The PDK used here is IHP SG13G2 with a modified .lib file: the timing, capacitance and power values were changed, while the .lef, .gds and wire RC files are unchanged. All results below are for the modified .lib, and differ from what the original PDK gives.

==> src/rtl/ps2_pkg.sv <==
// Shared types and constants for the PS/2 scan-code receiver.
package ps2_pkg;

  typedef enum logic [1:0] {
    IDLE   = 2'd0,
    DATA   = 2'd1,
    PARITY = 2'd2,
    STOP   = 2'd3
  } ps2_state_t;

  localparam logic [7:0] PS2_EXT   = 8'hE0;
  localparam logic [7:0] PS2_BRK   = 8'hF0;
  localparam logic [7:0] PS2_PAUSE = 8'hE1;

  localparam int PS2_FRAME_LEN = 11;

  // Odd parity holds when the data byte plus parity bit carry an odd ones-count.
  function automatic logic parity_ok(input logic [7:0] data, input logic par);
    return ^{data, par};
  endfunction

endpackage

==> src/rtl/ps2_clk_filter.sv <==
// Synchronises the PS/2 pins, debounces ps2_clk and flags filtered falling edges.
module ps2_clk_filter #(
  parameter int SYNC_STAGES = 2,
  parameter int FILTER_LEN  = 4
) (
  input  logic clk,
  input  logic rst_n,
  input  logic ps2_clk,
  input  logic ps2_data,
  output logic clk_fall,
  output logic data_sync
);

  localparam int CW = $clog2(FILTER_LEN + 1);

  logic [SYNC_STAGES-1:0] clk_sr;
  logic [SYNC_STAGES-1:0] data_sr;
  logic [CW-1:0]          cnt;
  logic                   filt;

  // The filtered level flips on the FILTER_LEN-th consecutive differing sample.
  always_ff @(posedge clk or negedge rst_n) begin
    if (!rst_n) begin
      clk_sr   <= '1;
      data_sr  <= '1;
      cnt      <= '0;
      filt     <= 1'b1;
      clk_fall <= 1'b0;
    end else begin
      clk_sr   <= {clk_sr[SYNC_STAGES-2:0], ps2_clk};
      data_sr  <= {data_sr[SYNC_STAGES-2:0], ps2_data};
      clk_fall <= 1'b0;
      if (clk_sr[SYNC_STAGES-1] == filt) begin
        cnt <= '0;
      end else if (cnt == CW'(FILTER_LEN - 1)) begin
        filt     <= clk_sr[SYNC_STAGES-1];
        cnt      <= '0;
        clk_fall <= filt;
      end else begin
        cnt <= cnt + 1'b1;
      end
    end
  end

  assign data_sync = data_sr[SYNC_STAGES-1];

endmodule

==> src/rtl/ps2_scancode_rx.sv <==
// PS/2 device-to-host receiver folding E0/F0 prefixes into flags.
// Optional frame timeout is built when PS2_TIMEOUT_EN is defined.
module ps2_scancode_rx
  import ps2_pkg::*;
#(
  parameter int SYNC_STAGES    = 2,
  parameter int FILTER_LEN     = 4,
  parameter int TIMEOUT_CYCLES = 50000
) (
  input  logic       clk,
  input  logic       rst_n,
  input  logic       ps2_clk,
  input  logic       ps2_data,
  output logic       code_valid,
  output logic [7:0] scan_code,
  output logic       extended,
  output logic       break_code,
  output logic       parity_err,
  output logic       frame_err
);

  logic       clk_fall;
  logic       data_sync;
  ps2_state_t state;
  logic [2:0] bit_cnt;
  logic [7:0] shreg;
  logic       par_bit;
  logic       ext_pending;
  logic       brk_pending;
  logic       timeout;

  ps2_clk_filter #(
    .SYNC_STAGES(SYNC_STAGES),
    .FILTER_LEN (FILTER_LEN)
  ) u_filter (
    .clk      (clk),
    .rst_n    (rst_n),
    .ps2_clk  (ps2_clk),
    .ps2_data (ps2_data),
    .clk_fall (clk_fall),
    .data_sync(data_sync)
  );

`ifdef PS2_TIMEOUT_EN
  localparam int TW = $clog2(TIMEOUT_CYCLES + 1);
  logic [TW-1:0] to_cnt;

  always_ff @(posedge clk or negedge rst_n) begin
    if (!rst_n) begin
      to_cnt <= '0;
    end else if (state == IDLE || clk_fall || timeout) begin
      to_cnt <= '0;
    end else begin
      to_cnt <= to_cnt + 1'b1;
    end
  end

  assign timeout = (state != IDLE) && !clk_fall && (to_cnt == TW'(TIMEOUT_CYCLES - 1));
`else
  assign timeout = 1'b0;
`endif

  always_ff @(posedge clk or negedge rst_n) begin
    if (!rst_n) begin
      state       <= IDLE;
      bit_cnt     <= '0;
      shreg       <= '0;
      par_bit     <= 1'b0;
      ext_pending <= 1'b0;
      brk_pending <= 1'b0;
      code_valid  <= 1'b0;
      scan_code   <= '0;
      extended    <= 1'b0;
      break_code  <= 1'b0;
      parity_err  <= 1'b0;
      frame_err   <= 1'b0;
    end else begin
      code_valid <= 1'b0;
      parity_err <= 1'b0;
      frame_err  <= 1'b0;
      if (clk_fall) begin
        unique case (state)
          IDLE: begin
            if (!data_sync) begin
              state   <= DATA;
              bit_cnt <= '0;
            end
          end
          DATA: begin
            shreg <= {data_sync, shreg[7:1]};
            if (bit_cnt == 3'd7) begin
              state <= PARITY;
            end else begin
              bit_cnt <= bit_cnt + 1'b1;
            end
          end
          PARITY: begin
            par_bit <= data_sync;
            state   <= STOP;
          end
          STOP: begin
            state <= IDLE;
            if (!data_sync || !parity_ok(shreg, par_bit)) begin
              parity_err  <= !parity_ok(shreg, par_bit);
              frame_err   <= !data_sync;
              ext_pending <= 1'b0;
              brk_pending <= 1'b0;
            end else if (shreg == PS2_EXT) begin
              ext_pending <= 1'b1;
            end else if (shreg == PS2_BRK) begin
              brk_pending <= 1'b1;
            end else if (shreg == PS2_PAUSE) begin
              ext_pending <= 1'b0;
              brk_pending <= 1'b0;
            end else begin
              code_valid  <= 1'b1;
              scan_code   <= shreg;
              extended    <= ext_pending;
              break_code  <= brk_pending;
              ext_pending <= 1'b0;
              brk_pending <= 1'b0;
            end
          end
          default: state <= IDLE;
        endcase
      end else if (timeout) begin
        state       <= IDLE;
        frame_err   <= 1'b1;
        ext_pending <= 1'b0;
        brk_pending <= 1'b0;
      end
    end
  end

endmodule
==> config.mk <==
export PLATFORM = ihp-sg13g2
export DESIGN_NAME = ps2_scancode_rx
export DESIGN_NICKNAME = d
export VERILOG_FILES = /design/src/rtl/ps2_pkg.sv /design/src/rtl/ps2_clk_filter.sv /design/src/rtl/ps2_scancode_rx.sv
export SDC_FILE = /design/constraint.sdc
export NUM_CORES = 1
export LEC_CHECK = 0
export BUFFER_PORTS_ARGS = -buffer_cell sg13g2_buf_2
export CAP_MARGIN = 20
export CORE_UTILIZATION = 59
export CTS_BUF_LIST = sg13g2_buf_8
export DETAILED_ROUTE_END_ITERATION = 12
export LIB_FILES = /design/modified/sg13g2_stdcell_typ_1p20V_25C.lib
export PLACE_DENSITY = 0.84
export SYNTH_ARGS = -nofsm -noshare
export SYNTH_HDL_FRONTEND = slang
export SYNTH_HIERARCHICAL = 1
export SYNTH_SLANG_ARGS = --single-unit
==> constraint.sdc <==
create_clock -name clk -period 0.96 [get_ports clk]
set_input_delay 0.048 -clock clk [delete_from_list [all_inputs] [get_ports clk]]
set_output_delay 0.048 -clock clk [all_outputs]
set_load 0.02 [all_outputs]
==> ihp-sg13g2_excerpts/config.mk <==
# From ihp-sg13g2/config.mk (excerpt)
# The design's config.mk overrides what is set with ?=.
export DONT_USE_CELLS += \
sg13g2_lgcp_1 \
sg13g2_sighold \
sg13g2_slgcp_1 \
sg13g2_dfrbp_2
export IO_PLACER_V ?= Metal2
export IO_PLACER_H ?= Metal3
export MIN_ROUTING_LAYER    ?= Metal2
export MAX_ROUTING_LAYER    ?= Metal5
==> ihp-sg13g2_excerpts/tech.lef <==
# From ihp-sg13g2/lef/sg13g2_tech.lef (excerpt)
LAYER Metal1
  TYPE ROUTING ;
  DIRECTION HORIZONTAL ;
  PITCH 0.42 ;
  WIDTH 0.16 ;
END Metal1
LAYER Metal2
  TYPE ROUTING ;
  DIRECTION VERTICAL ;
  PITCH 0.48 ;
  WIDTH 0.20 ;
END Metal2
LAYER Metal3
  TYPE ROUTING ;
  DIRECTION HORIZONTAL ;
  PITCH 0.42 ;
  WIDTH 0.20 ;
END Metal3
LAYER Metal4
  TYPE ROUTING ;
  DIRECTION VERTICAL ;
  PITCH 0.48 ;
  WIDTH 0.20 ;
END Metal4
LAYER Metal5
  TYPE ROUTING ;
  DIRECTION HORIZONTAL ;
  PITCH 0.42 ;
  WIDTH 0.20 ;
END Metal5
# From ihp-sg13g2/lef/sg13g2_stdcell.lef (excerpt)
SITE CoreSite
  CLASS CORE ;
  SIZE 0.48 BY 3.78 ;
END CoreSite
==> ihp-sg13g2_excerpts/setRC.tcl <==
# From ihp-sg13g2/setRC.tcl (excerpt)
# Resistance in kohm and capacitance in pF, per um of wire. Final timing uses extracted values instead.
set_layer_rc -layer Metal2 -resistance 2.53519E-03 -capacitance 1.69121E-04
set_layer_rc -layer Metal3 -resistance 1.54329E-03 -capacitance 1.82832E-04
set_layer_rc -layer Metal4 -resistance 6.31424E-04 -capacitance 1.66454E-04
set_layer_rc -layer Metal5 -resistance 6.84051E-04 -capacitance 8.57431E-05
set_wire_rc -signal -resistance 2.07259E-03 -capacitance 1.73072E-04
set_wire_rc -clock -resistance 2.48603E-03 -capacitance 1.44812E-04
==> ihp-sg13g2_excerpts/modified/cells.lib <==
/* modified .lib: these are not the original PDK's values */
/* Excerpt of the modified library that the flow read. It holds, for a selection of cell families,
   the type with the most total area after synthesis of run 1. It also covers part of the worst
   setup path after synthesis of run 1. Some of that path's arcs have their delay table, with only
   the index points near the path's slews and loads. Where several tables fit an arc's edges, the
   slowest sets its delay; tables that set no delay on this path are left out. The other tables are
   samples, cut to their first index points. Everything else is left out. */
/* /design/modified/sg13g2_stdcell_typ_1p20V_25C.lib (modified) */
library (sg13g2_stdcell_typ_1p20V_25C) {
  delay_model : table_lookup;
  capacitive_load_unit (1,pf);
  leakage_power_unit : "1pW";
  time_unit : "1ns";
  voltage_unit : "1V";
  nom_voltage : 1.2;
  power_lut_template (POWER_7x7ds1) {
    variable_1 : input_transition_time;
    variable_2 : total_output_net_capacitance;
  }
  lu_table_template (TIMING_DELAY_7x7ds1) {
    variable_1 : input_net_transition;
    variable_2 : total_output_net_capacitance;
  }
  power_lut_template (passive_POWER_7x1ds1) {
    variable_1 : input_transition_time;
  }
  cell (sg13g2_a21o_1) {
    area : 12.7008;
    cell_leakage_power : 118.722;
    pin (X) {
      direction : "output";
      function : "((A1*A2)+B1)";
      timing () {
        related_pin : "A1";
        timing_sense : positive_unate;
        timing_type : combinational;
        cell_rise (TIMING_DELAY_7x7ds1) {
          index_1 ("0.0186, 0.0966, 0.174");
          index_2 ("0.001, 0.0234");
          values ( \
            "0.0702688, 0.13177", \
            "0.101479, 0.163089", \
            "0.123598, 0.186185" \
          );
        }
      }
    }
    pin (A1) {
      direction : "input";
      capacitance : 0.00290781;
    }
    pin (A2) {
      direction : "input";
      capacitance : 0.00300385;
    }
    pin (B1) {
      direction : "input";
      capacitance : 0.00281584;
    }
  }
  cell (sg13g2_and2_1) {
    area : 9.072;
    cell_leakage_power : 70.1811;
    pin (X) {
      direction : "output";
      function : "(A*B)";
      timing () {
        related_pin : "A";
        timing_sense : positive_unate;
        timing_type : combinational;
        cell_rise (TIMING_DELAY_7x7ds1) {
          index_1 ("0.0186, 0.0966, 0.174");
          index_2 ("0.001, 0.0234, 0.039");
          values ( \
            "0.0510491, 0.104013, 0.137664", \
            "0.0758351, 0.129549, 0.163141", \
            "0.0921005, 0.14645, 0.180217" \
          );
        }
      }
    }
    pin (A) {
      direction : "input";
      capacitance : 0.00264426;
    }
    pin (B) {
      direction : "input";
      capacitance : 0.00263756;
    }
  }
  cell (sg13g2_buf_8) {
    area : 23.5872;
    cell_leakage_power : 311.711;
    pin (X) {
      direction : "output";
      function : "A";
      timing () {
        related_pin : "A";
        timing_sense : positive_unate;
        timing_type : combinational;
        cell_fall (TIMING_DELAY_7x7ds1) {
          index_1 ("0.0186, 0.0966, 0.174");
          index_2 ("0.001, 0.1872");
          values ( \
            "0.0403461, 0.0822938", \
            "0.0641267, 0.106849", \
            "0.0799597, 0.124067" \
          );
        }
      }
    }
    pin (A) {
      direction : "input";
      capacitance : 0.00942236;
    }
  }
  cell (sg13g2_dfrbpq_1) {
    area : 48.9888;
    cell_leakage_power : 285.889;
    pin (Q) {
      direction : "output";
      function : "IQ";
      timing () {
        related_pin : "CLK";
        timing_sense : non_unate;
        timing_type : rising_edge;
        cell_rise (TIMING_DELAY_7x7ds1) {
          index_1 ("0.0186, 0.0966");
          index_2 ("0.001, 0.0234, 0.039");
          values ( \
            "0.131302, 0.186107, 0.222492", \
            "0.162862, 0.21815, 0.254633" \
          );
        }
      }
    }
    pin (CLK) {
      direction : "input";
      capacitance : 0.00282507;
      internal_power () {
        rise_power (passive_POWER_7x1ds1) {
          index_1 ("0.0186, 0.0966, 0.174");
          values ( \
            "0.0119305, 0.0115133, 0.0115419" \
          );
        }
      }
    }
    pin (D) {
      direction : "input";
      capacitance : 0.00144801;
    }
    pin (RESET_B) {
      direction : "input";
      capacitance : 0.00518839;
    }
    ff (IQ,IQN) {
      clear : "RESET_B'";
      clocked_on : "CLK";
      next_state : "D";
    }
  }
  cell (sg13g2_inv_1) {
    area : 5.4432;
    cell_leakage_power : 30.8716;
    pin (Y) {
      direction : "output";
      function : "!(A)";
      timing () {
        related_pin : "A";
        timing_sense : negative_unate;
        timing_type : combinational;
        cell_rise (TIMING_DELAY_7x7ds1) {
          index_1 ("0.0186, 0.0966, 0.174");
          index_2 ("0.001, 0.0234");
          values ( \
            "0.0193308, 0.0798031", \
            "0.0374434, 0.119736", \
            "0.0464917, 0.151368" \
          );
        }
      }
    }
    pin (A) {
      direction : "input";
      capacitance : 0.00220794;
    }
  }
  cell (sg13g2_mux2_1) {
    area : 18.144;
    cell_leakage_power : 120.706;
    pin (X) {
      direction : "output";
      function : "(!S*A0)+(S*A1)";
      timing () {
        related_pin : "S";
        timing_sense : negative_unate;
        timing_type : combinational;
        when : "(A0 * !A1)";
        cell_rise (TIMING_DELAY_7x7ds1) {
          index_1 ("0.0186, 0.0966");
          index_2 ("0.001, 0.0234");
          values ( \
            "0.0728041, 0.116427", \
            "0.0937837, 0.137472" \
          );
        }
      }
      internal_power () {
        related_pin : "S";
        rise_power (POWER_7x7ds1) {
          index_1 ("0.0186, 0.0966, 0.174");
          index_2 ("0.001, 0.0234");
          values ( \
            "0.00835063, 0.00870078", \
            "0.0082666, 0.00859899", \
            "0.00823789, 0.00850515" \
          );
        }
      }
    }
    pin (A0) {
      direction : "input";
      capacitance : 0.00291958;
    }
    pin (A1) {
      direction : "input";
      capacitance : 0.00302884;
    }
    pin (S) {
      direction : "input";
      capacitance : 0.00530283;
    }
  }
  cell (sg13g2_mux2_2) {
    area : 19.9584;
    pin (X) {
      direction : "output";
      function : "(!S*A0)+(S*A1)";
      timing () {
        related_pin : "S";
        timing_sense : negative_unate;
        timing_type : combinational;
        when : "(A0 * !A1)";
        cell_fall (TIMING_DELAY_7x7ds1) {
          index_1 ("0.0186, 0.0966, 0.174");
          index_2 ("0.001, 0.0468, 0.078");
          values ( \
            "0.100775, 0.150289, 0.174252", \
            "0.12179, 0.171463, 0.195302", \
            "0.135213, 0.184764, 0.208708" \
          );
        }
      }
    }
    pin (A0) {
      direction : "input";
      capacitance : 0.00291068;
    }
    pin (A1) {
      direction : "input";
      capacitance : 0.00301903;
    }
    pin (S) {
      direction : "input";
      capacitance : 0.00529429;
    }
  }
  cell (sg13g2_nand3_1) {
    area : 9.072;
    cell_leakage_power : 51.439;
    pin (Y) {
      direction : "output";
      function : "!(A*B*C)";
      timing () {
        related_pin : "A";
        timing_sense : negative_unate;
        timing_type : combinational;
        cell_rise (TIMING_DELAY_7x7ds1) {
          index_1 ("0.0186, 0.0966, 0.174");
          index_2 ("0.001, 0.0234, 0.039");
          values ( \
            "0.0194701, 0.0679343, 0.100796", \
            "0.0374636, 0.1006, 0.134518", \
            "0.0463923, 0.126557, 0.164384" \
          );
        }
      }
    }
    pin (A) {
      direction : "input";
      capacitance : 0.002563;
    }
    pin (B) {
      direction : "input";
      capacitance : 0.00267845;
    }
    pin (C) {
      direction : "input";
      capacitance : 0.00265146;
    }
  }
  cell (sg13g2_nor2_1) {
    area : 7.2576;
    cell_leakage_power : 63.0219;
    pin (Y) {
      direction : "output";
      function : "!(A+B)";
      timing () {
        related_pin : "A";
        timing_sense : negative_unate;
        timing_type : combinational;
        cell_rise (TIMING_DELAY_7x7ds1) {
          index_1 ("0.0186, 0.0966");
          index_2 ("0.001, 0.0234, 0.039");
          values ( \
            "0.0281051, 0.115854, 0.176006", \
            "0.0439591, 0.136707, 0.197061" \
          );
        }
      }
    }
    pin (A) {
      direction : "input";
      capacitance : 0.00310149;
    }
    pin (B) {
      direction : "input";
      capacitance : 0.00297744;
    }
  }
  cell (sg13g2_o21ai_1) {
    area : 9.072;
    cell_leakage_power : 53.1888;
    pin (Y) {
      direction : "output";
      function : "!((A1+A2)*B1)";
      timing () {
        related_pin : "A1";
        timing_sense : negative_unate;
        timing_type : combinational;
        cell_rise (TIMING_DELAY_7x7ds1) {
          index_1 ("0.0186, 0.0966");
          index_2 ("0.001, 0.0234, 0.039");
          values ( \
            "0.051468, 0.172193, 0.254858", \
            "0.0734182, 0.197145, 0.280027" \
          );
        }
      }
    }
    pin (A1) {
      direction : "input";
      capacitance : 0.00262981;
    }
    pin (A2) {
      direction : "input";
      capacitance : 0.00260567;
    }
    pin (B1) {
      direction : "input";
      capacitance : 0.00250351;
    }
  }
  cell (sg13g2_xnor2_1) {
    area : 14.5152;
    cell_leakage_power : 89.5928;
    pin (Y) {
      direction : "output";
      function : "!(A^B)";
      timing () {
        related_pin : "B";
        timing_sense : non_unate;
        timing_type : combinational;
        cell_rise (TIMING_DELAY_7x7ds1) {
          index_1 ("0.0186, 0.0966");
          index_2 ("0.001, 0.0234");
          values ( \
            "0.0438402, 0.167595", \
            "0.0701584, 0.201087" \
          );
        }
      }
      internal_power () {
        related_pin : "B";
        rise_power (POWER_7x7ds1) {
          index_1 ("0.0186, 0.0966");
          index_2 ("0.001, 0.0234");
          values ( \
            "0.0123297, 0.0122785", \
            "0.0118071, 0.0120514" \
          );
        }
      }
    }
    pin (A) {
      direction : "input";
      capacitance : 0.00657749;
    }
    pin (B) {
      direction : "input";
      capacitance : 0.00595332;
    }
  }
}
Results with the modified .lib:
Cells and area after synthesis of run 1, for the excerpt's cell types
- instances and area (cell ; count ; total area (um^2)):
    dfrbpq_1 ; 38 ; 1861.6
    mux2_1 ; 16 ; 290.3
    xnor2_1 ; 10 ; 145.2
    o21ai_1 ; 9 ; 81.6
    mux2_2 ; 4 ; 79.8
    nand3_1 ; 7 ; 63.5
    inv_1 ; 11 ; 59.9
    nor2_1 ; 6 ; 43.5
    a21o_1 ; 3 ; 38.1
    and2_1 ; 3 ; 27.2
    buf_8 ; 1 ; 23.6
    types not in the excerpt (11) ; 26 ; 243.1
    total ; 134 ; 2957.4

Worst setup path after synthesis of run 1, arc by arc
Ideal clock, no wire load.
- kind: reg-to-reg
- clock arrival at the launching flip-flop: 0.0000 ns
- arcs (cell ; pins ; edges ; input transition (ns) ; load capacitance (pF) ; cell delay (ns)):
    dfrbpq_1 ; CLK -> Q ; rise -> rise ; 0.0000 ; 0.0183 ; 0.1659
    xnor2_1 ; A -> Y ; rise -> rise ; 0.0701 ; 0.0066 ; 0.1028
    xnor2_1 ; A -> Y ; rise -> rise ; 0.0847 ; 0.0060 ; 0.1064
    xnor2_1 ; B -> Y ; rise -> rise ; 0.0816 ; 0.0120 ; 0.1285
    mux2_2 ; S -> X ; rise -> fall ; 0.1243 ; 0.0145 ; 0.1412
    buf_8 ; A -> X ; fall -> fall ; 0.0341 ; 0.0495 ; 0.0560
    mux2_1 ; S -> X ; fall -> rise ; 0.0220 ; 0.0014 ; 0.0746
- arrival: 0.7755 ns
- data required time: 0.8634 ns
- path slack: 0.0878 ns

Results with the modified .lib:
==> flow_metrics.py, run 1 <==
metrics = {
    "run_status": {
        "run_status": "finished, final reports clean",
    },
    "global_route": {
        "grt_pass1_wl_um": 6930,
        "antenna_found_initial": 0,
        "grt-ovfl-total": 0,
        "grt_max_degree": 9,
        "track_usage": 0.0586,
        "first_global_vias": 1112,
    },
    "power_and_ir_drop": {
        "ir_worst_vdd_v": 0.00776,
        "power_density_mw_per_mm2": 1200,
        "leakage_nw": 57.9,
        "p_sw_frac": 0.158,
        "power_switching_mw": 0.649,
        "power_mw": 4.10,
        "sequentialPowerShare": 0.637,
        "pwr-share-clk": 0.280,
        "comb_power_share": 0.083,
        "power.internal_mw": 3.45,
    },
    "clock_tree": {
        "ctsHoldBuffers": 0,
        "tritoncts": "done",
        "cts_buffers": 9,
        "clk_latency_ps": 100,
        "htreeDepth": 3,
        "root_buffer": "buf_8",
        "clock_path_buffers": 2,
        "clk_transition_reported_paths_ps": 20,
        "cts_sinks": 38,
    },
    "floorplan": {
        "die_area_mm2": 0.0112,
        "tap_cells": 0,
        "fp.coreArea_mm2": 0.00477,
        "die_w_um": 106,
        "pin_count": 17,
        "fp.dieH_um": 106,
        "start_util": 0.620,
        "rows": 18,
    },
    "sta": {
        "finalSetupViolCount": 0,
        "period_share": 0.910,
        "hold_viol_final": 0,
        "tns_ps": 0,
        "drv_fanout": 0,
        "skew_ps": 0.855,
        "slew_violations": 0,
        "rsz0062_at_grt": "no",
        "worst_pin_slew_ps": 189,
        "fmax_ghz": 1.14,
        "fin_crit_ps": 874,
        "max-slew-margin-rel": 0.925,
    },
    "synthesis": {
        "ys_seq_area_frac": 0.629,
        "synth_comb_area_leader": "multiplexers",
        "ys_warn_count": 4,
        "synth_cell_type_count": 22,
        "syn_area_mm2": 0.00296,
        "synth_nets": 138,
        "muxShareOfSynthArea": 0.125,
        "synth_compound_area_frac": 0.0540,
        "synthSimpleGateAreaFrac": 0.107,
        "syn_area_per_cell_um2": 22.1,
        "synth_xor_area_frac": 0.0540,
        "synth_seq_cells": 38,
        "synthCells": 134,
    },
    "route": {
        "via_per_inst": 6.06,
        "num_vias": 1060,
        "drc": 0,
        "ant_nets": 0,
        "dr.pass1.iters": 4,
        "wl_per_cell_um": 23.0,
        "dr.first_iter.drc_count": 68,
        "wirelength_um": 4030,
    },
    "setup_path": {
        "worstPathCellList": "xnor2_1, xor2_1, nand4_1, mux2_2, buf_4, mux2_2",
        "cp.required_ps": 970,
        "worstSetupEndpointType": "flop",
        "cp_slowest_cell": "dfrbpq_1",
        "worst-path-buf-inv": 1,
        "start_kind": "flop",
        "crit_family": "XOR/XNOR gates",
        "max_stage_delay_ps": 160,
        "worstPathMaxFanout": 6,
        "cp_common_cell": "mux2_2",
        "cp.arrival_ps": 880,
        "crit_type": "flop to flop",
    },
    "final_layout": {
        "nFillCells": 203,
        "fin_util": 0.719,
        "area_growth_pct": 15.9,
        "diodes": 0,
        "drive_gt1_frac": 0.183,
        "layout.nets": 179,
        "fin_area_mm2": 0.00343,
    },
    "placement": {
        "port_buffers": 16,
        "gp_congestion": 0.459,
        "dp_hpwl_um": 2920,
        "place_area_mm2": 0.00318,
    },
    "worst_hold_path": {
        "hold_path.class": "input port to flop",
    },
    "job": {
        "drv_cap": 0,
    },
}
==> per-stage QoR <==
| stage | worst slack (ps) | std cells | hold WS (ps) |
|---|---|---|---|
| 2_1_floorplan | 87.8 | 134 | 92.3 |
| 3_3_place_gp | 67.2 | 162 | 129 |
| 3_5_place_dp | 22.2 | 162 | 131 |
| 4_1_cts | 19.5 | 173 | 20.4 |
| 5_1_grt | 19.5 | 175 | 19.7 |
| 6_report | 86.5 | 175 | 23.8 |
==> cell families after synthesis <==
kind of cell              count (synthesis)
DFF                                      38
xor gates and xnor gates                 11
AOI/OAI and AO/OA                        16
muxes                                    20
and+or+nand+nor                          36
buffers and inverters                    13
==> cell usage after synthesis (all sizes together) <==
cell | count | share of area
dfrbpq | 38 | 0.63
mux2 | 20 | 0.13
inv | 11 | 0.020
xnor2 | 10 | 0.049
o21ai | 9 | 0.028
nand2 | 7 | 0.017
nand3 | 7 | 0.021
nor2 | 6 | 0.015
nor3 | 4 | 0.012
a21o | 3 | 0.013
and2 | 3 | 0.0092
nand2b | 3 | 0.0092
nand4 | 3 | 0.011
a21oi | 2 | 0.0061
a22oi | 2 | 0.0073
buf | 2 | 0.010
and3 | 1 | 0.0043
nand3b | 1 | 0.0043
nor2b | 1 | 0.0031
xor2 | 1 | 0.0049
==> per-layer routing <==
layer / part of all wire / wire, um / global-route usage / vias up
Metal1: - / - / - / 570
Metal2: 0.56 / 2260 / 0.162 / 468
Metal3: 0.42 / 1680 / 0.0821 / 22
Metal4: 0.022 / 87 / 0 / 0
Metal5: 0 / 0 / 0 / -
==> layout by cell type (no fill, tap or decap), types with 4 or more instances in the layout <==
cell type	instances
nor3_1	4
xnor2_1	10
inv_1	13
o21ai_1	9
buf_1	13
dfrbpq_1	38
buf_2	17
nor2_1	6
mux2_2	4
nand2_1	7
nand3_1	7
buf_8	9
mux2_1	16
==> power groups by stage <==
| stage | Clock [mW] | Combinational (mW) | Sequential (mW) |
|---|---|---|---|
| 6_report | 1.15 | 0.340 | 2.61 |
| 4_1_cts | 1.16 | 0.343 | 2.61 |
| 5_1_grt | 1.23 | 0.383 | 2.63 |
| 2_1_floorplan | 0 | 0.239 | 2.61 |
| 3_3_place_gp | 0 | 0.318 | 2.61 |
| 3_5_place_dp | 0 | 0.341 | 2.62 |
==> what timing repair did <==
item / CTS / global route
resized for setup: 0 / 0
setup endpoints to repair: 0 / 6
setup buffers: 0 / 2
==> sequential cells by signal, summed over array words and instances, names as in the netlist, 2 cells and up <==
name / count
scan_code: 8
shreg: 8
bit_cnt: 3
u_filter/cnt: 3
state: 2
u_filter/clk_sr: 2
u_filter/data_sr: 2
==> path summary, 6_finish.rpt <==
check                                                end                         start  cells after the start  slack, ps
max                             scan_code[2]$_DFFE_PN0P_          shreg[4]$_DFFE_PN0P_                      6         90
min reg2reg                 u_filter/clk_sr[1]$_DFF_PN1_  u_filter/clk_sr[0]$_DFF_PN1_                      0        160
max in group asynchronous           extended$_DFFE_PN0P_                         rst_n                      3        580
max reg2reg                     scan_code[2]$_DFFE_PN0P_          shreg[4]$_DFFE_PN0P_                      6         90
min in group asynchronous      u_filter/cnt[1]$_DFF_PN0_                         rst_n                      1        100
min                        u_filter/data_sr[0]$_DFF_PN1_                      ps2_data                      2         20
==> cell type report <==
type,count,area (um^2),area share
clock buffer,9,212,0.0619
clock inverter,2,10.9,0.00318
inverter,11,59.9,0.0175
multi-input combinational,83,1010,0.293
sequential,38,1860,0.543
timing repair buffer,32,278,0.0810
(Power assumes the default switching activity.)
==> run 2, diff against run 1 <==
--- a/config.mk
+++ b/config.mk
@@ -7,12 +7,11 @@
 export LEC_CHECK = 0
 export BUFFER_PORTS_ARGS = -buffer_cell sg13g2_buf_2
 export CAP_MARGIN = 20
-export CORE_UTILIZATION = 59
+export CORE_UTILIZATION = 58
 export CTS_BUF_LIST = sg13g2_buf_8
 export DETAILED_ROUTE_END_ITERATION = 12
 export LIB_FILES = /design/modified/sg13g2_stdcell_typ_1p20V_25C.lib
-export PLACE_DENSITY = 0.84
+export PLACE_DENSITY = 0.83
 export SYNTH_ARGS = -nofsm -noshare
 export SYNTH_HDL_FRONTEND = slang
-export SYNTH_HIERARCHICAL = 1
 export SYNTH_SLANG_ARGS = --single-unit
==> constraint.sdc (replaced) <==
create_clock -name clk -period 0.96 [get_ports clk]
set_input_delay 0.048 -clock clk [delete_from_list [all_inputs] [get_ports clk]]
set_output_delay 0.048 -clock clk [all_outputs]
set_load 0.01 [all_outputs]
Results with the modified .lib:
==> run 2 against run 1 <==
Worst setup slack got worse by 33 ps. Via count fell by 3.6%. Clock skew rose by 0.60 ps. Sequential share of layout area rose by 0.52 points. Largest cell class unchanged.
==> flow_metrics.py, run 2 <==
metrics = {
    "synthesis": {
        "yosys.area.top_type_share": 0.637,
        "syn_area_mm2": 0.00292,
        "syn_area_per_cell_um2": 21.8,
        "synth.area.top_cells": "dfrbpq_1 64%, mux2_1 9.3%, xnor2_1 5.0%, o21ai_1 3.7%, nand2_1 3.5%",
        "ys_warn_count": 1,
        "synth_nets": 138,
        "synthCells": 134,
        "synth_seq_cells": 38,
        "ys_seq_area_frac": 0.637,
        "yosys-top-cells-count": "38 x dfrbpq_1, 15 x mux2_1, 14 x nand2_1",
        "synth_top_area_cell": "dfrbpq_1",
        "synth_cell_type_count": 22,
        "synth_ff_type": "dfrbpq_1",
        "synth.most_common_cell": "dfrbpq_1",
    },
    "clock_tree": {
        "htreeDepth": 3,
        "clock_path_buffers": 2,
        "root_buffer": "buf_8",
        "tritoncts": "done",
        "cts_sinks": 38,
        "cts_resized": 0,
        "cts_buffers": 9,
        "clk_transition_reported_paths_ps": 20,
        "ctsHoldBuffers": 0,
        "postCtsSetupBuffers": 0,
        "clk_latency_ps": 100,
    },
    "placement": {
        "port_buffers": 16,
        "dp_hpwl_um": 3240,
        "gp_congestion": 0.457,
        "place_area_mm2": 0.00315,
        "dp_slack_ps": 18.0,
    },
    "global_route": {
        "first_global_vias": 1117,
        "antenna_found_initial": 0,
        "grt_max_degree": 9,
        "grt_pass1_wl_um": 6850,
        "grt-ovfl-total": 0,
        "track_usage": 0.0574,
    },
    "setup_path": {
        "worstPathCellList": "xnor2_1, xor2_1, nor4_1, mux2_2, buf_1, mux2_2",
        "max_stage_delay_ps": 160,
        "critPathLaunch": "par_bit$_DFFE_PN0P_",
        "worstPathMaxFanout": 3,
        "cp_common_cell": "mux2_2",
        "rr_endpoint": "scan_code[4]$_DFFE_PN0P_",
        "r2r_cells": 6,
        "crit_cells": 6,
        "r2r_setup_slack_ps": 50,
        "r2r_start": "par_bit$_DFFE_PN0P_",
        "crit_type": "flop to flop",
        "start_kind": "flop",
        "crit_family": "XOR/XNOR gates",
        "worst-path-buf-inv": 1,
        "cp_slowest_cell": "dfrbpq_1",
        "endpoint": "scan_code[4]$_DFFE_PN0P_",
        "cp.arrival_ps": 910,
        "cp.required_ps": 970,
        "worstSetupEndpointType": "flop",
    },
    "final_layout": {
        "layout_common_cells": "38 x dfrbpq_1, 18 x buf_1, 16 x buf_2",
        "multi_input_area_um2": 976,
        "area_growth_pct": 16.2,
        "drive_gt1_frac": 0.164,
        "fin_util": 0.707,
        "nFillCells": 199,
        "diodes": 0,
        "top_regs": "scan_code: 8 flops, shreg: 8 flops",
        "fin_area_mm2": 0.00339,
        "layout.nets": 181,
        "seqCellArea_mm2": 0.00186,
        "final_common_cell": "dfrbpq_1",
    },
    "sta": {
        "fin_ws_ps": 53.3,
        "finalSetupViolCount": 0,
        "period_share": 0.944,
        "fin_crit_ps": 907,
        "hold_viol_final": 0,
        "max-slew-margin-rel": 0.940,
        "slew_violations": 0,
        "drv_fanout": 0,
        "worst_pin_slew_ps": 151,
        "skew_ps": 1.46,
        "fmax_ghz": 1.10,
    },
    "floorplan": {
        "pin_count": 17,
        "start_util": 0.608,
        "fp.coreArea_mm2": 0.00480,
        "die_w_um": 106,
        "rows": 18,
        "tap_cells": 0,
        "fp.dieH_um": 106,
        "die_area_mm2": 0.0112,
    },
    "job": {
        "drv_cap": 0,
    },
    "worst_hold_path": {
        "hold_path.class": "input port to flop",
    },
    "power_and_ir_drop": {
        "ir_worst_vdd_v": 0.0164,
        "power_switching_mw": 0.633,
        "sequentialPowerShare": 0.632,
        "comb_power_share": 0.086,
        "pwr-share-clk": 0.282,
        "power.internal_mw": 3.43,
        "power_density_mw_per_mm2": 1200,
        "leakage_nw": 60.7,
        "p_sw_frac": 0.156,
    },
    "route": {
        "num_vias": 1022,
        "drc": 0,
        "ant_nets": 0,
        "via_per_inst": 5.77,
        "dr.pass1.iters": 4,
        "wl_per_cell_um": 23.4,
        "wirelength_um": 4140,
        "dr.first_iter.drc_count": 63,
    },
    "run_status": {
        "run_status": "finished, final reports clean",
    },
}
[run 2: worst min-delay path by stage]
stage,end,from,slack (ps),cells past startpoint
6_report,u_filter.clk_sr[0]$_DFF_PN1_,ps2_clk,30,2
5_1_grt,u_filter.clk_sr[0]$_DFF_PN1_,ps2_clk,20,2
4_1_cts,u_filter.clk_sr[0]$_DFF_PN1_,ps2_clk,20,2
3_5_place_dp,u_filter.clk_sr[0]$_DFF_PN1_,ps2_clk,130,2
3_3_place_gp,u_filter.clk_sr[0]$_DFF_PN1_,ps2_clk,130,2
2_1_floorplan,u_filter.clk_sr[0]$_DFF_PN1_,ps2_clk,90,1
[run 2: cells by family after synthesis]
family | after synthesis | synth area share
AOI/OAI and AO/OA | 17 | 0.0534
buffers and inverters | 11 | 0.0286
DFF | 38 | 0.637
muxes | 18 | 0.114
xor gates and xnor gates | 11 | 0.0547
and+or+nand+nor | 39 | 0.112
[run 2: cell type report]
| type | count | share of cell area |
|---|---|---|
| clock buffer | 9 | 0.0625 |
| clock inverter | 2 | 0.00321 |
| inverter | 8 | 0.0128 |
| multi-input combinational | 85 | 0.288 |
| sequential | 38 | 0.548 |
| timing repair buffer | 35 | 0.0855 |
[run 2: routing by layer]
metal / global-route usage / part of all wire / wire [um] / vias to the layer above
Metal1: - / - / - / 571
Metal2: 0.153 / 0.56 / 2330 / 447
Metal3: 0.0847 / 0.43 / 1800 / 4
Metal4: 0 / 0.0039 / 16 / 0
Metal5: 0 / 0 / 0 / -
[run 2: through the flow]
step           setup TNS [ps]  power [mW]  std cells  hold WS [ps]
2_1_floorplan               0        2.81        134          92.3
3_3_place_gp                0        2.89        163           128
3_5_place_dp                0        2.92        163           131
4_1_cts                     0        4.07        174          21.4
5_1_grt                -0.904        4.19        177          21.8
6_report                    0        4.06        177          25.4
[run 2: power by group through the flow]
stage / sequential, mW / clock [mW] / combinational, mW
6_report: 2.57 / 1.15 / 0.348
3_3_place_gp: 2.57 / 0 / 0.323
3_5_place_dp: 2.58 / 0 / 0.339
4_1_cts: 2.57 / 1.16 / 0.340
5_1_grt: 2.58 / 1.22 / 0.386
2_1_floorplan: 2.59 / 0 / 0.226
==> run 3, diff against run 2 <==
--- a/config.mk
+++ b/config.mk
@@ -5,9 +5,10 @@
 export SDC_FILE = /design/constraint.sdc
 export NUM_CORES = 1
 export LEC_CHECK = 0
+export ABC_AREA = 1
 export BUFFER_PORTS_ARGS = -buffer_cell sg13g2_buf_2
 export CAP_MARGIN = 20
-export CORE_UTILIZATION = 58
+export CORE_UTILIZATION = 59
 export CTS_BUF_LIST = sg13g2_buf_8
 export DETAILED_ROUTE_END_ITERATION = 12
 export LIB_FILES = /design/modified/sg13g2_stdcell_typ_1p20V_25C.lib
Results with the modified .lib:
==> run 3 against run 2 <==
Routed wire length rose by 8.6%. Maximum frequency increased by 2.8%. Critical path depth grew 6. Via count rose by 30%. Clock power barely moved. Power is 8.1% higher. First-iteration DRC count is 43% higher. Largest power group unchanged.
==> flow_metrics.py, run 3 <==
metrics = {
    "setup_path": {
        "cp_slowest_cell": "dfrbpq_1",
        "max_stage_delay_ps": 180,
        "crit_type": "flop to flop",
        "worstPathMaxFanout": 8,
        "worstPathCellList": "inv_2, nor2_1, nor2_1, nor2_1, nor2_1, nor2_2, nor3_2, nor4_2, buf_2, buf_8, nand2_1, o21ai_1",
        "cp.arrival_ps": 880,
        "r2r_start": "shreg[0]$_DFFE_PN0P_",
        "cp.required_ps": 960,
        "rr_endpoint": "scan_code[5]$_DFFE_PN0P_",
        "worst-path-buf-inv": 3,
        "crit_family": "simple AND/OR/NAND/NOR gates",
        "worstSetupEndpointType": "flop",
        "r2r_cells": 12,
        "crit_cells": 12,
        "r2r_setup_slack_ps": 80,
        "cp_common_cell": "nor2_1",
        "start_kind": "flop",
    },
    "power_and_ir_drop": {
        "power.internal_mw": 3.55,
        "power_switching_mw": 0.846,
        "power_density_mw_per_mm2": 1180,
        "leakage_nw": 65.6,
        "comb_power_share": 0.129,
        "sequentialPowerShare": 0.608,
        "ir_worst_vdd_v": 0.0139,
        "pwr-share-clk": 0.263,
        "p_sw_frac": 0.192,
    },
    "final_layout": {
        "layout.cells.non_filler": 247,
        "final_common_cell": "nor2_1",
        "top_regs": "scan_code: 8 flops, shreg: 8 flops",
        "fin_area_mm2": 0.00372,
        "layout.nets": 251,
        "diodes": 0,
        "area_growth_pct": 15.1,
        "layout_common_cells": "37 x nor2_1, 36 x dfrbpq_1, 33 x inv_1",
        "drive_gt1_frac": 0.202,
    },
    "placement": {
        "place_inst": 236,
        "place_area_mm2": 0.00349,
        "dp_hpwl_um": 3400,
        "port_buffers": 16,
        "gp_congestion": 0.470,
        "dp_slack_ps": 62.1,
    },
    "floorplan": {
        "die_area_mm2": 0.0119,
        "fp.dieH_um": 109,
        "pin_count": 17,
        "rows": 19,
        "tap_cells": 0,
        "start_util": 0.613,
        "die_w_um": 109,
        "fp.coreArea_mm2": 0.00527,
    },
    "worst_hold_path": {
        "min_from": "ps2_clk",
        "hold_depth": 2,
        "whs_endpoint": "u_filter.clk_sr[0]$_DFF_PN1_",
        "hold_path.class": "input port to flop",
    },
    "synthesis": {
        "synth_compound_area_frac": 0.0836,
        "ys_warn_count": 1,
        "synthSimpleGateAreaFrac": 0.247,
        "synth.most_common_cell": "dfrbpq_1",
        "synth_nets": 210,
        "yosys.area.top_type_share": 0.575,
        "synth_seq_cells": 38,
        "synth_top_area_cell": "dfrbpq_1",
        "synthCells": 206,
        "synth_ff_type": "dfrbpq_1",
        "syn_area_per_cell_um2": 15.7,
        "syn_area_mm2": 0.00324,
        "synth_comb_area_leader": "simple AND/OR/NAND/NOR gates",
        "synth.area.top_cells": "dfrbpq_1 58%, nor2_1 8.3%, nand2_1 6.3%, o21ai_1 5.6%, inv_1 5.2%",
        "ys_seq_area_frac": 0.575,
        "muxShareOfSynthArea": 0.0112,
        "yosys-top-cells-count": "38 x dfrbpq_1, 37 x nor2_1, 31 x inv_1",
        "synth_cell_type_count": 21,
        "synth_xor_area_frac": 0.00449,
    },
    "route": {
        "ant_nets": 0,
        "wirelength_um": 4500,
        "wl_per_cell_um": 18.2,
        "num_vias": 1333,
        "dr_wl_metal4_um": 192,
        "dr.pass1.iters": 4,
        "dr.first_iter.drc_count": 90,
        "wl_metal2_um": 2420,
        "drc": 0,
        "via_per_inst": 5.40,
        "route.metal3.wl_um": 1890,
    },
    "sta": {
        "period_share": 0.919,
        "hold_viol_final": 0,
        "drv_fanout": 0,
        "skew_ps": 2.12,
        "worst_pin_slew_ps": 215,
        "max-slew-margin-rel": 0.914,
        "fin_crit_ps": 882,
        "rsz0062_at_grt": "yes",
        "fin_hold_ws_ps": 24.3,
        "fmax_ghz": 1.13,
        "finalSetupViolCount": 0,
        "slew_violations": 0,
        "fin_ws_ps": 77.7,
    },
    "global_route": {
        "first_global_vias": 1367,
        "grt_max_degree": 9,
        "antenna_found_initial": 0,
        "grt-ovfl-total": 0,
        "track_usage": 0.0587,
        "grt_pass1_wl_um": 7730,
    },
    "clock_tree": {
        "clk_latency_ps": 100,
        "clk_transition_reported_paths_ps": 20,
        "tritoncts": "done",
        "clock_path_buffers": 2,
        "cts_buffers": 9,
        "ctsHoldBuffers": 0,
        "cts_sinks": 38,
        "root_buffer": "buf_8",
        "htreeDepth": 3,
    },
    "run_status": {
        "run_status": "finished, final reports clean",
    },
    "job": {
        "drv_cap": 0,
    },
}
-- run 3: cell count changes after synthesis, moves of 4 or more --
| cell | previous run | this run |
|---|---|---|
| nand2_1 | 14 | 28 |
| nor2_1 | 7 | 37 |
| inv_2 | 0 | 5 |
| o21ai_1 | 12 | 20 |
| xnor2_1 | 10 | 0 |
| inv_1 | 8 | 31 |
| mux2_1 | 15 | 2 |
| nor2_2 | 0 | 6 |
| nor3_1 | 2 | 6 |
| nor4_1 | 5 | 0 |
-- run 3: what timing repair did --
| action | CTS | global route |
|---|---|---|
| resized for setup | 0 | 4 |
| setup buffers | 0 | 0 |
| setup endpoints to repair | 0 | 10 |
-- run 3: worst max path at each step --
stage / slack [ps] / end / startpoint
detailed placement: 60 / scan_code[5]$_DFFE_PN0P_ / shreg[4]$_DFFE_PN0P_
global route: -10 / scan_code[0]$_DFFE_PN0P_ / shreg[0]$_DFFE_PN0P_
finish: 80 / scan_code[5]$_DFFE_PN0P_ / shreg[0]$_DFFE_PN0P_
CTS: 50 / scan_code[5]$_DFFE_PN0P_ / shreg[4]$_DFFE_PN0P_
floorplan: 220 / scan_code[3]$_DFFE_PN0P_ / shreg[4]$_DFFE_PN0P_
global placement: 60 / scan_code[0]$_DFFE_PN0P_ / shreg[4]$_DFFE_PN0P_
-- run 3: final cells by class --
class                           instances  area (um^2)
Clock inverter                          2         10.9
Fill cell                             246         1550
Sequential cell                        38         1870
Inverter                               38          227
Multi-Input combinational cell        127         1120
Timing Repair Buffer                   33          288
Clock buffer                            9          212
-- run 3: cell families after synthesis --
kind of cell,count (synthesis)
simple gates,95
buf+inv,41
flops,38
compound gates,29
mux,2
xor+xnor,1
-- run 3: metal layers --
layer	part of all wire	vias to the layer above	GRT usage
Metal1	-	758	-
Metal2	0.54	548	0.156
Metal3	0.42	27	0.0867
Metal4	0.043	0	0.00162
Metal5	0	-	0
-- run 3: power groups by stage --
stage	combinational (mW)	sequential (mW)	clock, mW
after floorplan	0.432	2.67	0
after global placement	0.556	2.68	0
after detailed placement	0.564	2.68	0
after CTS	0.566	2.67	1.19
after global routing	0.655	2.69	1.24
final	0.568	2.67	1.16
-- run 3: per-stage QoR --
step | utilization | setup TNS (ps) | power [mW]
2_1_floorplan | - | 0 | 3.10
3_3_place_gp | 0.663 | 0 | 3.24
3_5_place_dp | 0.663 | 0 | 3.25
4_1_cts | 0.705 | 0 | 4.42
5_1_grt | 0.706 | -12.5 | 4.59
6_report | 0.706 | 0 | 4.39
